<file path="config.mk">
export PLATFORM = ihp-sg13g2
export DESIGN_NAME = clreq_sched_flat
export DESIGN_NICKNAME = d
export VERILOG_FILES = /design/src/rtl/clreq_sched_if.sv /design/src/rtl/clreq_sched.sv /design/src/flat_wrapper.sv
export SDC_FILE = /design/constraint.sdc
export NUM_CORES = 1
export LEC_CHECK = 0
export ABC_AREA = 1
export BUFFER_PORTS_ARGS = -buffer_cell sg13g2_buf_2
export CAP_MARGIN = 10
export CORE_MARGIN = 25
export CORE_UTILIZATION = 45
export CTS_CLUSTER_SIZE = 4
export DETAILED_ROUTE_END_ITERATION = 8
export GPL_ROUTABILITY_DRIVEN = 0
export PLACE_DENSITY = 0.66
export SLEW_MARGIN = 10
export SYNTH_ARGS = -nofsm -noshare
export SYNTH_HDL_FRONTEND = slang
export SYNTH_SLANG_ARGS = --single-unit
</file>
<file path="constraint.sdc">
create_clock -name clk -period 4.8 [get_ports clk]
set_input_delay 0 -clock clk [delete_from_list [all_inputs] [get_ports clk]]
set_output_delay 0 -clock clk [all_outputs]
set_load 0.05 [all_outputs]
</file>
<file path="src/rtl/clreq_sched_if.sv">
// L2 cacheline request/response bus between the stream scheduler
// and the L2 port.
interface clreq_sched_if #(
   parameter int sid_width  = 3,
   parameter int clid_width = 4
);
   logic                  o_l2req_v;
   logic                  o_l2req_r;
   logic [sid_width-1:0]  o_l2req_sid;
   logic [clid_width-1:0] o_l2req_clid;
   logic                  i_l2rsp_v;
   logic                  i_l2rsp_r;
   logic [sid_width-1:0]  i_l2rsp_sid;

   modport master (
      output o_l2req_v,
      output o_l2req_sid,
      output o_l2req_clid,
      input  o_l2req_r,
      input  i_l2rsp_v,
      input  i_l2rsp_sid,
      output i_l2rsp_r
   );

   modport slave (
      input  o_l2req_v,
      input  o_l2req_sid,
      input  o_l2req_clid,
      output o_l2req_r,
      output i_l2rsp_v,
      output i_l2rsp_sid,
      input  i_l2rsp_r
   );
endinterface

</file>
<file path="src/rtl/clreq_sched.sv">
// Round-robin L2 cacheline-request scheduler with credit limiting
// and per-stream response routing.
module clreq_sched #(
   parameter int nstreams   = 8,
   parameter int ncl        = 16,
   parameter int clid_width = $clog2(ncl),
   parameter int sid_width  = $clog2(nstreams),
   parameter int max_out    = 4,
   parameter int out_width  = $clog2(max_out + 1)
) (
   input  logic                 clk,
   input  logic                 reset,
   clreq_sched_if.master        l2,
   input  logic [nstreams-1:0]  i_clreq_v,
   output logic [nstreams-1:0]  i_clreq_r,
   input  logic [nstreams-1:0]  i_srst,
   output logic [nstreams-1:0]  o_clrsp_v,
   input  logic [nstreams-1:0]  o_clrsp_r,
   output logic [out_width-1:0] o_out_cnt,
   output logic                 o_err
);

   localparam logic [out_width-1:0] MaxOut = out_width'(max_out);
   localparam logic [sid_width-1:0] LastSid = sid_width'(nstreams - 1);

   logic [sid_width-1:0]  ptr;
   logic [sid_width-1:0]  win;
   logic [clid_width-1:0] wclid [nstreams];
   logic                  found;
   logic                  grant;
   logic                  free;
   logic                  rsp_ok;
   logic                  rsp_acc;
   logic                  dec;
   logic                  err_set;
   logic [out_width-1:0]  cnt_dec;

   assign rsp_ok  = int'(l2.i_l2rsp_sid) < nstreams;
   assign rsp_acc = l2.i_l2rsp_v & l2.i_l2rsp_r;
   assign dec     = rsp_acc & rsp_ok & (o_out_cnt != '0);
   assign cnt_dec = o_out_cnt - out_width'(dec);
   assign free    = ~l2.o_l2req_v | l2.o_l2req_r;
   assign grant   = found & free & (cnt_dec < MaxOut);

   // out-of-range sids are swallowed so a bad response cannot stall L2
   assign err_set = (l2.i_l2rsp_v & ~rsp_ok) |
                    (rsp_acc & rsp_ok & (o_out_cnt == '0));

   always_comb begin
      o_clrsp_v    = '0;
      l2.i_l2rsp_r = 1'b1;
      if (rsp_ok) begin
         l2.i_l2rsp_r                  = o_clrsp_r[l2.i_l2rsp_sid];
         o_clrsp_v[l2.i_l2rsp_sid]     = l2.i_l2rsp_v;
      end
   end

   always_comb begin : arb
      int                   j;
      logic [sid_width-1:0] idx;
      j     = 0;
      idx   = '0;
      found = 1'b0;
      win   = '0;
      for (int i = 0; i < nstreams; i++) begin
         j = int'(ptr) + i;
         if (j >= nstreams) j = j - nstreams;
         idx = sid_width'(j);
         if (!found && i_clreq_v[idx] && !i_srst[idx]) begin
            found = 1'b1;
            win   = idx;
         end
      end
   end

   always_comb begin
      i_clreq_r = '0;
      if (grant) i_clreq_r[win] = 1'b1;
   end

   always_ff @(posedge clk or negedge reset) begin
      if (!reset) begin
         ptr             <= '0;
         o_out_cnt       <= '0;
         o_err           <= 1'b0;
         l2.o_l2req_v    <= 1'b0;
         l2.o_l2req_sid  <= '0;
         l2.o_l2req_clid <= '0;
      end else begin
         o_out_cnt <= cnt_dec + out_width'(grant);
         o_err     <= o_err | err_set;
         if (grant) begin
            l2.o_l2req_v    <= 1'b1;
            l2.o_l2req_sid  <= win;
            l2.o_l2req_clid <= wclid[win];
            ptr             <= (win == LastSid) ? '0 : win + 1'b1;
         end else if (l2.o_l2req_r) begin
            l2.o_l2req_v <= 1'b0;
         end
      end
   end

   // stream reset beats a same-cycle grant increment
   always_ff @(posedge clk or negedge reset) begin
      if (!reset) begin
         for (int s = 0; s < nstreams; s++) wclid[s] <= '0;
      end else begin
         for (int s = 0; s < nstreams; s++) begin
            if (i_srst[s])
               wclid[s] <= '0;
            else if (grant && (win == sid_width'(s)))
               wclid[s] <= wclid[s] + 1'b1;
         end
      end
   end

endmodule

</file>
<file path="src/flat_wrapper.sv">
// flat-port wrapper written by rule: the top's interface ports become plain ports
module clreq_sched_flat 
#(
   parameter int nstreams   = 8,
   parameter int ncl        = 16,
   parameter int clid_width = $clog2(ncl),
   parameter int sid_width  = $clog2(nstreams),
   parameter int max_out    = 4,
   parameter int out_width  = $clog2(max_out + 1)
)
  (clk, reset, i_clreq_v, i_clreq_r, i_srst, o_clrsp_v, o_clrsp_r, o_out_cnt, o_err, l2_o_l2req_v, l2_o_l2req_sid, l2_o_l2req_clid, l2_o_l2req_r, l2_i_l2rsp_v, l2_i_l2rsp_sid, l2_i_l2rsp_r);
  clreq_sched_if #(.sid_width(sid_width), .clid_width(clid_width)) l2_i ();
  input  logic clk;
  input  logic reset;
  input  logic [nstreams-1:0] i_clreq_v;
  output logic [nstreams-1:0] i_clreq_r;
  input  logic [nstreams-1:0] i_srst;
  output logic [nstreams-1:0] o_clrsp_v;
  input  logic [nstreams-1:0] o_clrsp_r;
  output logic [out_width-1:0] o_out_cnt;
  output logic o_err;
  output wire logic [$bits(l2_i.o_l2req_v)-1:0] l2_o_l2req_v;
  output wire logic [$bits(l2_i.o_l2req_sid)-1:0] l2_o_l2req_sid;
  output wire logic [$bits(l2_i.o_l2req_clid)-1:0] l2_o_l2req_clid;
  input wire logic [$bits(l2_i.o_l2req_r)-1:0] l2_o_l2req_r;
  input wire logic [$bits(l2_i.i_l2rsp_v)-1:0] l2_i_l2rsp_v;
  input wire logic [$bits(l2_i.i_l2rsp_sid)-1:0] l2_i_l2rsp_sid;
  output wire logic [$bits(l2_i.i_l2rsp_r)-1:0] l2_i_l2rsp_r;
  assign l2_o_l2req_v = l2_i.o_l2req_v;
  assign l2_o_l2req_sid = l2_i.o_l2req_sid;
  assign l2_o_l2req_clid = l2_i.o_l2req_clid;
  assign l2_i.o_l2req_r = l2_o_l2req_r;
  assign l2_i.i_l2rsp_v = l2_i_l2rsp_v;
  assign l2_i.i_l2rsp_sid = l2_i_l2rsp_sid;
  assign l2_i_l2rsp_r = l2_i.i_l2rsp_r;
  clreq_sched #(.nstreams(nstreams), .ncl(ncl), .clid_width(clid_width), .sid_width(sid_width), .max_out(max_out), .out_width(out_width)) u_core (.clk(clk), .reset(reset), .l2(l2_i), .i_clreq_v(i_clreq_v), .i_clreq_r(i_clreq_r), .i_srst(i_srst), .o_clrsp_v(o_clrsp_v), .o_clrsp_r(o_clrsp_r), .o_out_cnt(o_out_cnt), .o_err(o_err));
endmodule
</file>
# Yosys cells after proc, flatten, opt, wreduce, memory -nomap -nowiden
# Cells that the tools add are included.
# word_totals
reg_bits	47
input_bits	31
word_cells	216
# op_classes
add_sub_neg	26
n_lt_le_gt_ge	22
n_eq_ne	7
n_mux	85
bitwise	10
reduce_logical	52
# ops
operator	n
$mux 4	18
$bmux 1 s3	17
$mux 3	17
$lt 3x4->1 const B	10
$add 4x1->4 const B	8
$ge 4x4->1 const B	8
$mux 1	29
$logic_and 1x1->1	25
$sub 3x1->3 const B	8
$reduce_bool 2->1	9
$add 3x3->4 const B	4
$logic_not 1->1	15
$bmux 4 s3	1
$eq 3x3->1 const B	4
$add 3x2->4 const B	2
$and 8x8->8	1
$mux 8	1
$demux 1 s3	2
$eq 3x2->1 const B	2
$ge 3x1->1 const B	2
$logic_not 3->1	2
$and 1x1->1	5
$add 3x1->4 const B	1
$ge 3x4->1 const B	1
other kinds (9)	10

# Depth between registers and ports, before layout
# Gate-level depths: netlist of the first run.
# logic_depth
ltp_word	40
mapped_depth	24

# Least setup slack after synthesis of the first run
# No wires, ideal clock.
# synth_path
path_kind	flip-flop to flip-flop
start	reg u_core.ptr[0]
end	reg u_core.wclid[25] (netlist bit)
setup_time_ns	0.126
arrival_time_ns	1.934
setup_slack_ns	2.740
stages_incl_launch_ff	18
n_path_buf	2
period_less_slack_ns	2.060
path_cell_list	dfrbpq_1 -> buf_8 -> xnor2_1 -> nand3_1 -> nand3_1 -> nand2_2 -> nor2_2 -> nand3_1 -> nor3_2 -> nand3_1 -> nand2_2 -> nand2_2 -> buf_4 -> nor2_2 -> inv_2 -> nor2_2 -> a21oi_2 -> nor3_2
# synth_between
elab_chain_len	39
# synth_lines
element	line_no	rtl
start, declared	clreq_sched.sv:26	logic [sid_width-1:0] ptr;
start signal, assigned	clreq_sched.sv:96	ptr <= (win == LastSid) ? '0 : win + 1'b1;
branches (longest 37 deep; another with $add 3x1->4)	n/a	
$logic_and 1x1->1 *	clreq_sched.sv:111	else if (grant && (win == sid_width'(s)))
$reduce_bool 2->1 (no line) *	n/a	
end signal, assigned by index	clreq_sched.sv:112	wclid[s] <= wclid[s] + 1'b1;
end, declared	clreq_sched.sv:28	logic [clid_width-1:0] wclid [nstreams];
# Every way passes the cells marked *. The select of a mux whose other input is x is not followed.
# A chain may end at the register's enable or synchronous reset.

# Worst setup path after layout of the first run
# layout_path
start	reg u_core.ptr[0]
end	out i_clreq_r[7]
# layout_between
elab_chain_len	40
# layout_lines
element	line_no	rtl
branches (longest 39 deep; another with $add 3x1->4)	n/a	
$mux 8 *	clreq_sched.sv:78	if (grant) i_clreq_r[win] = 1'b1;
end, declared	flat_wrapper.sv:16	output logic [nstreams-1:0] i_clreq_r;
# Marks and branches as above.

==> results of run 1 <==
cell usage in the layout (no fill, tap or decap), types with 8 or more instances in the layout:
| cell | count |
|---|---|
| a21oi_1 | 24 |
| buf_1 | 17 |
| buf_2 | 59 |
| buf_4 | 9 |
| dfrbpq_1 | 47 |
| dlygate4sd3_1 | 10 |
| inv_1 | 59 |
| inv_2 | 9 |
| nand2_1 | 86 |
| nand2_2 | 13 |
| nand3_1 | 81 |
| nand4_1 | 8 |
| nor2_1 | 39 |
| nor2_2 | 13 |
| nor2b_1 | 11 |
| nor3_1 | 21 |
| o21ai_1 | 33 |
| xnor2_1 | 14 |
synthesized netlist by cell type, types with 5 or more instances:
library cell,number,area [um2]
nor2_2,13,141.5
nand3_1,81,734.8
nor2b_1,11,99.79
a21oi_1,24,217.7
o21ai_1,33,299.4
xnor2_1,14,203.2
nand2_2,13,141.5
inv_2,9,65.32
dfrbpq_1,47,2302
nor3_2,5,81.65
buf_2,5,45.36
nor3_1,21,190.5
nor2_1,39,283.0
nand4_1,8,87.09
nand2b_1,5,45.36
inv_1,58,315.7
nand2_1,86,624.2
layout make-up:
cell class | count | area (um2)
clock buffer | 9 | 130.6
multi-input combinational | 365 | 3295
clock inverter | 1 | 5.443
inverter | 68 | 391.9
sequential | 47 | 2302
fill | 813 | 6225
timing repair buffer | 86 | 821.9
what timing repair did:
action / 4_1_cts / 5_1_grt
hold buffers: 9 / 1
endpoints found under the hold margin: 14 / 1
setup buffers: 0 / 0
per-stage QoR:
stage               util, %  worst slack, ns  power (mW)
floorplan                 -            2.740       1.725
CTS                   52.62            2.004       2.132
global route          52.74            1.722       2.292
global placement      50.47            2.219       1.953
finish                52.74            1.953       2.135
detailed placement    50.47            2.121       1.967
sequential cells by signal, indices dropped and copies added (netlist names):
signal / cells
u_core.o_err: 1
u_core.ptr: 3
u_core.l2.o_l2req_v: 1
u_core.l2.o_l2req_clid: 4
u_core.o_out_cnt: 3
u_core.l2.o_l2req_sid: 3
u_core.wclid: 32
how the worst max path moves through the flow:
stage	slack, ns	start	end
finish	1.95	u_core.ptr[0]	i_clreq_r[7]
global route	1.72	u_core.ptr[0]	i_clreq_r[7]
CTS	2.00	u_core.ptr[0]	i_clreq_r[7]
detailed placement	2.12	u_core.ptr[0]	u_core.wclid[19]
global placement	2.22	u_core.ptr[0]	u_core.wclid[1]
floorplan	2.74	u_core.ptr[0]	u_core.wclid[25]
power by group:
part / switching (mW) / internal [mW]
Combinational: 0.893 / 0.388
Clock: 0.0862 / 0.0696
Sequential: 0.0457 / 0.653
cell families (layout without fill, tap and decap cells):
group / count (synthesis) / count (layout) / share of synthesized area (%)
AOI/OAI and AO/OA: 62 / 62 / 9.456
xor gates and xnor gates: 15 / 15 / 3.546
buffers and inverters: 80 / 164 / 8.836
DFF: 47 / 47 / 37.50
and+or+nand+nor: 288 / 288 / 40.66
routing by layer:
metal	track usage, %	wire (um)	part of all wire [%]	up-vias
Metal5	0	0	0	-
Metal4	0.5552	504	3.8	0
Metal3	10.86	6298	48	65
Metal2	14.07	6311	48	1525
Metal1	-	-	-	1813
worst max-delay path: cells and delay by family (launching register included):
family                 cells  cell delay, ns
XOR/XNOR                   1            0.32
buffers and inverters      5            0.73
flip-flops                 1            0.23
AND/OR/NAND/NOR           11            1.32
==> key figures, run 1 <==
Outcome
  • Run status: completed

Route
  • Wire per inst: 22.77 um
  • Post-DRT Antenna Nets: 0
  • Average via count per standard cell: 5.908
  • Via total after detailed routing: 3403
  • Total wire length: 13.11 mm
  • Post-detailed-route DRC marker count: 0
  • Drt first-iter violations: 196
  • TritonRoute pass-1 iters: 4

CTS
  • Clock latency on the worst-skew pair: 0.24 ns
  • Num Clock Sinks: 47
  • Buffers from clock root to sink, at most: 2
  • CTS tree: done
  • CTS clk-pin slew, worst paths: 0.05 ns
  • Clock Tree Root: buf_4
  • H-Tree Depth: 3
  • Number of buffers inserted during clock tree synthesis: 9
  • Post-cts gate resize count: 0

Logic synthesis
  • Cell area after synthesis: 0.006140 mm2
  • Synth Flop Type: dfrbpq_1
  • Synth Net Count: 523
  • Count of distinct cell types in the synthesized netlist: 29
  • Post-Synthesis Cells: 492
  • Sequential-to-total area share from yosys stat: 37.50%
  • Average cell area after synthesis: 12.48 um2
  • Flop and latch count out of synthesis: 47
  • Count of warnings emitted by yosys: 1

Die
  • Horizontal die dimension: 166.8 um
  • Placeable core area: 0.01317 mm2
  • Vertical die dimension: 166.8 um
  • Cell row count: 30
  • Initial Utilization: 46.61%
  • Top-level I/O count: 60
  • Die Area: 0.02783 mm2
  • Tap cell instance count: 0

STA
  • Number of max-fanout violations in the final report: 0
  • Total negative setup slack: 0 ns
  • Slew HR: 84.30%
  • Final critical delay including setup and external delays: 2.847 ns
  • Final count of negative-setup-slack endpoints: 0
  • F_max: 351.2 MHz
  • Transition time of the tightest slew-check pin: 0.3936 ns
  • RSZ-0062 raised after global routing: false
  • Tightest hold margin: 0.07486 ns
  • Pins Over Slew Limit: 0
  • Final count of hold timing violations: 0
  • Final period util: 59.32%
  • Skew final: 0.006208 ns

Worst setup path
  • R2R Setup Slk: 2.02 ns
  • Category of the most critical setup path: reg -> out
  • Worst flop-to-flop path startpoint: u_core.ptr[0]
  • Setup crit start kind: flip-flop
  • CP max stage cell: xnor2_1
  • Depth of the worst register-to-register path: 20
  • Required time of the worst setup path: 4.80 ns
  • Critical R2R Capture: u_core.wclid[1]
  • Worst path arrival time: 2.85 ns
  • Kind of capture point of the worst setup path: primary output
  • Delay of the slowest critical-path stage: 0.32 ns
  • Sequence of cells on the critical path: buf_1 -> xnor2_1 -> nand3_1 -> nand3_1 -> nand2_2 -> nor2_2 -> nand3_1 -> nor3_2 -> nand3_1 -> nand2_2 -> nand2_2 -> buf_1 -> buf_1 -> inv_2 -> nand2_2 -> nor2_2 -> buf_2
  • Maximum fanout count along the critical path: 8

Placed design
  • Estimated wirelength of the detail-placed design: 10.81 mm
  • Placed cell area: 0.006648 mm2
  • Placed instance count: 556
  • Number of buffers added on ports: 59

Worst hold path
  • Number of cells on the worst hold path: 4
  • Tightest Hold Check Type: in -> reg
  • Worst min-delay path startpoint: l2_i_l2rsp_v
  • Worst Hold Path EP: u_core.o_err

Power and ir drop
  • PwrDens: 307.3 mW/mm2
  • IR Drop Worst-Case VDD: 5.520 mV
  • Leak Pwr: 414.9 nW

Global route
  • GRT Util Overall: 6.278%
  • Number of global-route vias before repair: 3433
  • Antenna violations before repair: 0
  • First-pass GRT wire length: 20.30 mm
  • Largest net degree at the start of global routing: 9
  • GR Overflow Total: 0

Final layout
  • Layout Cell Area excl Fill: 0.006947 mm2
  • Area grow syn2layout: 13.15%
  • Antenna Cells: 0
  • Fraction of final layout cells with drive strength greater than 1: 19.44%
  • Post-layout net count: 608
  • Final standard cell count with taps included and fillers excluded: 576

Job
  • Maximum capacitance violations: 0
Note: power is estimated with default switching activity, not from simulation.
==> inputs of run 2 (changes only) <==
--- a/config.mk
+++ b/config.mk
@@ -5,7 +5,7 @@
 export SDC_FILE = /design/constraint.sdc
 export NUM_CORES = 1
 export LEC_CHECK = 0
-export ABC_AREA = 1
+export ABC_AREA = 0
 export BUFFER_PORTS_ARGS = -buffer_cell sg13g2_buf_2
 export CAP_MARGIN = 10
 export CORE_MARGIN = 25
@@ -13,7 +13,7 @@
 export CTS_CLUSTER_SIZE = 4
 export DETAILED_ROUTE_END_ITERATION = 8
 export GPL_ROUTABILITY_DRIVEN = 0
-export PLACE_DENSITY = 0.66
+export PLACE_DENSITY = 0.68
 export SLEW_MARGIN = 10
 export SYNTH_ARGS = -nofsm -noshare
 export SYNTH_HDL_FRONTEND = slang
==> constraint.sdc (replaced) <==
create_clock -name clk -period 2.4 [get_ports clk]
set_input_delay 0 -clock clk [delete_from_list [all_inputs] [get_ports clk]]
set_output_delay 0 -clock clk [all_outputs]
set_load 0.05 [all_outputs]
==> key figures, run 2 <==
STA
  • Final critical delay including setup and external delays: 2.259 ns
  • F_max: 442.6 MHz
  • Pins Over Slew Limit: 0
  • Total negative setup slack: 0 ns
  • Transition time of the tightest slew-check pin: 0.2927 ns
  • Skew final: 0.004253 ns
  • Final period util: 94.13%
  • Final count of negative-setup-slack endpoints: 0
  • Slew HR: 88.33%
  • Final count of hold timing violations: 0
  • RSZ-0062 raised after global routing: false
  • Number of max-fanout violations in the final report: 0

Final layout
  • Antenna Cells: 0
  • Registers with the most flip-flops: u_core.wclid x32, u_core.l2.o_l2req_clid x4
  • Post-layout net count: 550
  • Leading cell types in the layout, fill and taps excluded: buf_2 (67), dfrbpq_1 (46), nor2_1 (42), buf_1 (42), o21ai_1 (32)
  • Layout Cell Area excl Fill: 0.007798 mm2
  • Top reg by flops: u_core.wclid
  • Flip-flop count of the largest register after layout: 32
  • Area grow syn2layout: 11.26%
  • Most common cell after layout, fill and taps aside: buf_2
  • Fraction of final layout cells with drive strength greater than 1: 22.01%

Power and ir drop
  • Combinational Power Share: 62.1%
  • Sequential share of power: 30.8%
  • Part of the power in the clock network: 7.2%
  • Net switching power figure: 1.593 mW
  • Overall power of the completed layout: 4.338 mW
  • Int Pwr: 2.745 mW
  • IR Drop Worst-Case VDD: 12.79 mV
  • PwrDens: 556.3 mW/mm2
  • Net Sw Frac: 36.72%
  • Leak Pwr: 496.8 nW

CTS
  • Clock Tree Root: buf_4
  • CTS tree: done
  • H-Tree Depth: 3
  • Buffers from clock root to sink, at most: 2
  • Number of buffers inserted during clock tree synthesis: 9
  • Num Clock Sinks: 47
  • CTS clk-pin slew, worst paths: 0.05 ns
  • Clock latency on the worst-skew pair: 0.23 ns

Logic synthesis
  • Count of distinct cell types in the synthesized netlist: 39
  • Cell area after synthesis: 0.007009 mm2
  • Synth Net Count: 443
  • Synth Flop Type: dfrbpq_1
  • Largest cells by area after synthesis: dfrbpq_1 (33%), mux4_1 (11%), mux2_1 (5.7%)
  • Sequential-to-total area share from yosys stat: 32.85%
  • Synth cell count leaders: dfrbpq_1 (47), nor2_1 (43), o21ai_1 (32)
  • Portion of synthesized cell area occupied by the leading cell type: 32.85%
  • Post-Synthesis Cells: 412
  • Cell type with the largest total area after synthesis: dfrbpq_1
  • Dominant cell by count in the synthesized netlist: dfrbpq_1
  • Count of warnings emitted by yosys: 1
  • Average cell area after synthesis: 17.01 um2
  • Flop and latch count out of synthesis: 47

Worst setup path
  • Category of the most critical setup path: reg -> reg
  • Setup crit start kind: flip-flop
  • R2R Setup Slk: 0.14 ns
  • Critical R2R Capture: u_core.wclid[7]
  • Depth of the worst register-to-register path: 15
  • Maximum fanout count along the critical path: 8
  • Worst path arrival time: 2.37 ns
  • Kind of capture point of the worst setup path: flip-flop
  • Required time of the worst setup path: 2.51 ns
  • Worst flop-to-flop path startpoint: u_core.ptr[0]

Placed design
  • Placed cell area: 0.007383 mm2
  • Estimated wirelength of the detail-placed design: 11.85 mm
  • Number of buffers added on ports: 59

Die
  • Die Area: 0.03056 mm2
  • Initial Utilization: 46.61%
  • Tap cell instance count: 0
  • Top-level I/O count: 60
  • Vertical die dimension: 174.8 um
  • Placeable core area: 0.01504 mm2
  • Cell row count: 32
  • Horizontal die dimension: 174.8 um

Route
  • Average via count per standard cell: 6.494
  • Metal2 Routed Length: 7.326 mm
  • Total wire length: 14.49 mm
  • TritonRoute pass-1 iters: 5
  • Drt first-iter violations: 223
  • Via total after detailed routing: 3364
  • Detail Route Metal4 WL: 562 um
  • Wire per inst: 27.97 um
  • Post-DRT Antenna Nets: 0
  • Post-detailed-route DRC marker count: 0
  • Amount of wire on Metal3 after detailed routing: 6.599 mm

Outcome
  • Run status: completed

Worst hold path
  • Worst Hold Path EP: u_core.o_out_cnt[0]
  • Tightest Hold Check Type: in -> reg
  • Number of cells on the worst hold path: 5
  • Worst min-delay path startpoint: l2_i_l2rsp_v

Global route
  • Antenna violations before repair: 0
  • Largest net degree at the start of global routing: 9
  • GRT Util Overall: 6.329%
  • GR Overflow Total: 0
  • First-pass GRT wire length: 22.66 mm
  • Number of global-route vias before repair: 3475

Job
  • Maximum capacitance violations: 0
-- run 2: cell type report --
cell class	count	area, um2
repair buffers	126	1214
fillers	849	7239
clock inverters	1	5.443
flip-flops and latches	47	2304
multi-input cells	313	3992
inverters	22	152.4
clock buffers	9	130.6
-- run 2: timing repair --
action,in CTS,in global routing
setup endpoints to repair,4,20
gates resized for setup,1,4
pin swaps,0,6
endpoints found under the hold margin,26,4
hold buffers,9,1
setup buffers,0,9
-- run 2: critical path, stage by stage (launching register included) --
cell and delay (ns):
dfrbpq_2 0.23, buf_8 0.10, inv_16 0.03, buf_2 0.10, mux2_1 0.16, a22oi_1 0.09
buf_1 0.12, a221oi_1 0.24, or3_1 0.15, o21ai_1 0.05, a22oi_1 0.18, buf_8 0.14
buf_2 0.09, nand4_1 0.20, or3_1 0.20, a21oi_2 0.06
-- run 2: logic make-up (layout without fill, tap and decap cells) --
group,count (synthesis),after routing,synth area share (%)
buffers and inverters,52,158,10.33
AOI/OAI and AO/OA,76,76,10.99
and+or+nand+nor,170,170,23.77
DFF,47,47,32.85
muxes,46,46,17.71
xor gates and xnor gates,21,21,4.349
-- run 2: metrics by stage --
step | instances | setup WS, ns | util [%] | hold WS [ns]
floorplan | 412 | 0.3157 | - | 0.04990
global placement | 489 | 0.03695 | 49.10 | 0.1517
detailed placement | 489 | -0.01599 | 49.10 | 0.1603
CTS | 508 | 0.06945 | 50.99 | 0.008980
global route | 518 | 0.001756 | 51.86 | 0.1097
finish | 518 | 0.1408 | 51.86 | 0.1050
-- run 2: how the worst max path moves through the flow --
stage,endpoint,startpoint,slack [ns],cells past startpoint
2_1_floorplan,u_core.wclid[12],u_core.ptr[0],0.32,15
3_3_place_gp,u_core.wclid[7],u_core.ptr[0],0.04,14
3_5_place_dp,u_core.wclid[7],u_core.ptr[0],-0.02,14
4_1_cts,i_clreq_r[6],u_core.ptr[0],0.07,14
5_1_grt,u_core.wclid[7],u_core.ptr[0],0.002,15
6_report,u_core.wclid[7],u_core.ptr[0],0.14,15
-- run 2: power by group through the flow --
stage	logic [mW]	registers (mW)	clock network, mW
6_report	2.69	1.33	0.310
5_1_grt	2.88	1.35	0.345
4_1_cts	2.59	1.35	0.321
3_5_place_dp	2.58	1.36	0
3_3_place_gp	2.53	1.35	0
2_1_floorplan	2.24	1.43	0
-- run 2: metal layers --
metal / track usage, % / up-vias / part of all wire, %
Metal1: - / 1736 / -
Metal2: 15.57 / 1529 / 51
Metal3: 10.22 / 99 / 46
Metal4: 0.1162 / 0 / 3.9
Metal5: 0 / - / 0
==> inputs of run 3 (changes only) <==
--- a/config.mk
+++ b/config.mk
@@ -13,7 +13,8 @@
 export CTS_CLUSTER_SIZE = 4
 export DETAILED_ROUTE_END_ITERATION = 8
 export GPL_ROUTABILITY_DRIVEN = 0
-export PLACE_DENSITY = 0.68
+export HOLD_SLACK_MARGIN = 0.05
+export PLACE_DENSITY = 0.65
 export SLEW_MARGIN = 10
 export SYNTH_ARGS = -nofsm -noshare
 export SYNTH_HDL_FRONTEND = slang
==> constraint.sdc (replaced) <==
create_clock -name clk -period 2.3 [get_ports clk]
set_input_delay 0 -clock clk [delete_from_list [all_inputs] [get_ports clk]]
set_output_delay 0 -clock clk [all_outputs]
set_load 0.05 [all_outputs]
==> key figures, run 3 (synthesis gave the netlist of run 2 again) <==
Route
  • Post-DRT Antenna Nets: 0
  • Via total after detailed routing: 3402
  • Amount of wire on Metal3 after detailed routing: 6.357 mm
  • Drt first-iter violations: 219
  • Metal2 Routed Length: 7.443 mm
  • Post-detailed-route DRC marker count: 0
  • Average via count per standard cell: 6.530
  • Total wire length: 14.36 mm
  • Wire per inst: 27.56 um
  • TritonRoute pass-1 iters: 5
  • Detail Route Metal4 WL: 559 um

Worst setup path
  • Kind of capture point of the worst setup path: flip-flop
  • Category of the most critical setup path: reg -> reg
  • Required time of the worst setup path: 2.41 ns
  • Setup crit start kind: flip-flop
  • Worst path arrival time: 2.30 ns
  • Maximum fanout count along the critical path: 8

Job
  • Maximum capacitance violations: 0

STA
  • Slack of the critical path: 0.1141 ns
  • Number of max-fanout violations in the final report: 0
  • Pins Over Slew Limit: 0
  • Skew final: 0.008032 ns
  • Slew HR: 90.00%
  • F_max: 457.5 MHz
  • Transition time of the tightest slew-check pin: 0.2508 ns
  • Tightest hold margin: 0.1090 ns
  • Final count of hold timing violations: 0
  • Final critical delay including setup and external delays: 2.186 ns
  • Final count of negative-setup-slack endpoints: 0
  • Total negative setup slack: 0 ns
  • Final period util: 95.04%

Final layout
  • Layout Cell Area excl Fill: 0.007931 mm2
  • Finished Core Util: 52.74%
  • Top reg by flops: u_core.wclid
  • Antenna Cells: 0
  • Area grow syn2layout: 13.15%
  • Most common cell after layout, fill and taps aside: buf_2
  • Fill count: 842
  • Post-layout net count: 553
  • Flip-flop count of the largest register after layout: 32
  • Leading cell types in the layout, fill and taps excluded: buf_2 (65), dfrbpq_1 (46), nor2_1 (42), buf_1 (39), o21ai_1 (32)
  • Registers with the most flip-flops: u_core.wclid x32, u_core.l2.o_l2req_clid x4
  • Fraction of final layout cells with drive strength greater than 1: 23.22%

Die
  • Horizontal die dimension: 174.8 um
  • Placeable core area: 0.01504 mm2
  • Initial Utilization: 46.61%
  • Cell row count: 32
  • Vertical die dimension: 174.8 um
  • Tap cell instance count: 0
  • Die Area: 0.03056 mm2
  • Top-level I/O count: 60

Global route
  • Number of global-route vias before repair: 3363
  • Largest net degree at the start of global routing: 9
  • First-pass GRT wire length: 21.89 mm
  • GRT Util Overall: 6.170%
  • Antenna violations before repair: 0
  • GR Overflow Total: 0

Outcome
  • Run status: completed

Placed design
  • Estimated wirelength of the detail-placed design: 11.56 mm
  • Placed cell area: 0.007426 mm2
  • Number of buffers added on ports: 59
  • Pre-CTS setup slack: 0.05784 ns

Power and ir drop
  • Leak Pwr: 491.5 nW
  • IR Drop Worst-Case VDD: 15.66 mV
  • PwrDens: 577.1 mW/mm2

CTS
  • Number of buffers inserted during clock tree synthesis: 9
  • Num Clock Sinks: 47
  • CTS clk-pin slew, worst paths: 0.04 ns
  • CTS tree: done
  • Clock Tree Root: buf_4
  • Clock latency on the worst-skew pair: 0.24 ns
  • Buffers from clock root to sink, at most: 2
  • H-Tree Depth: 3

Worst hold path
  • Tightest Hold Check Type: in -> reg
-- run 3: cell types whose count changed in the layout (fill, tap and decap cells not counted), moves of 2 or more --
cell / before / now
buf_8: 4 / 10
buf_1: 42 / 39
buf_2: 67 / 65
buf_4: 12 / 14
nor2b_1: 15 / 13
nor2b_2: 0 / 2
-- run 3: through the flow --
stage / total power, mW / instances
finish: 4.577 / 521
global route: 4.812 / 521
CTS: 4.442 / 512
detailed placement: 4.103 / 492
global placement: 4.084 / 492
floorplan: 3.829 / 412
-- run 3: power breakdown --
| part | switching (mW) | total [mW] | internal (mW) |
|---|---|---|---|
| Clock | 0.177 | 0.322 | 0.145 |
| Combinational | 1.39 | 2.87 | 1.48 |
| Sequential | 0.0767 | 1.38 | 1.30 |
| Total | 1.65 | 4.58 | 2.93 |
-- run 3: final timing paths --
path	from	end	slack, ns	cells after the start
max	u_core.ptr[0]	u_core.wclid[7]	0.11	15
min	l2_i_l2rsp_v	u_core.o_out_cnt[0]	0.11	5
max reg2reg	u_core.ptr[0]	u_core.wclid[7]	0.11	15
min reg2reg	u_core.l2.o_l2req_sid[1]	u_core.l2.o_l2req_sid[1]	0.29	2
max in group asynchronous	reset	u_core.l2.o_l2req_sid[1]	1.22	5
min in group asynchronous	reset	u_core.wclid[25]	0.34	2
-- run 3: timing repair --
item,in CTS,in global routing
endpoints found under the setup margin,0,36
hold buffers,10,0
setup buffers,0,9
hold endpoints to repair,34,0
resized for setup,0,26
-- run 3: metal layers --
layer / up-vias / part of all wire [%] / global-route usage (%)
Metal3: 92 / 44 / 9.747
Metal1: 1742 / - / -
Metal4: 0 / 3.9 / 0.2033
Metal2: 1568 / 52 / 15.36
Metal5: - / 0 / 0
-- run 3: area by class of cell --
type	count	area, um2	share of cell area (%)
multi-input combinational	313	3993	50.35
inverter	22	152.4	1.922
clock buffer	9	130.6	1.647
sequential	47	2304	29.06
timing repair buffer	129	1344	16.95
clock inverter	1	5.443	0.06863
-- run 3: worst max-delay path: stages, from the launching register on --
cell and delay (ns):
dfrbpq_1 0.19, buf_8 0.10, buf_8 0.09, mux2_1 0.18, nand4_1 0.20, a22oi_1 0.14, buf_2 0.12, and3_2 0.15
o21ai_1 0.08, a22oi_1 0.12, buf_4 0.14, buf_1 0.10, nand4_1 0.12, buf_2 0.11, or3_1 0.15, a21oi_2 0.06
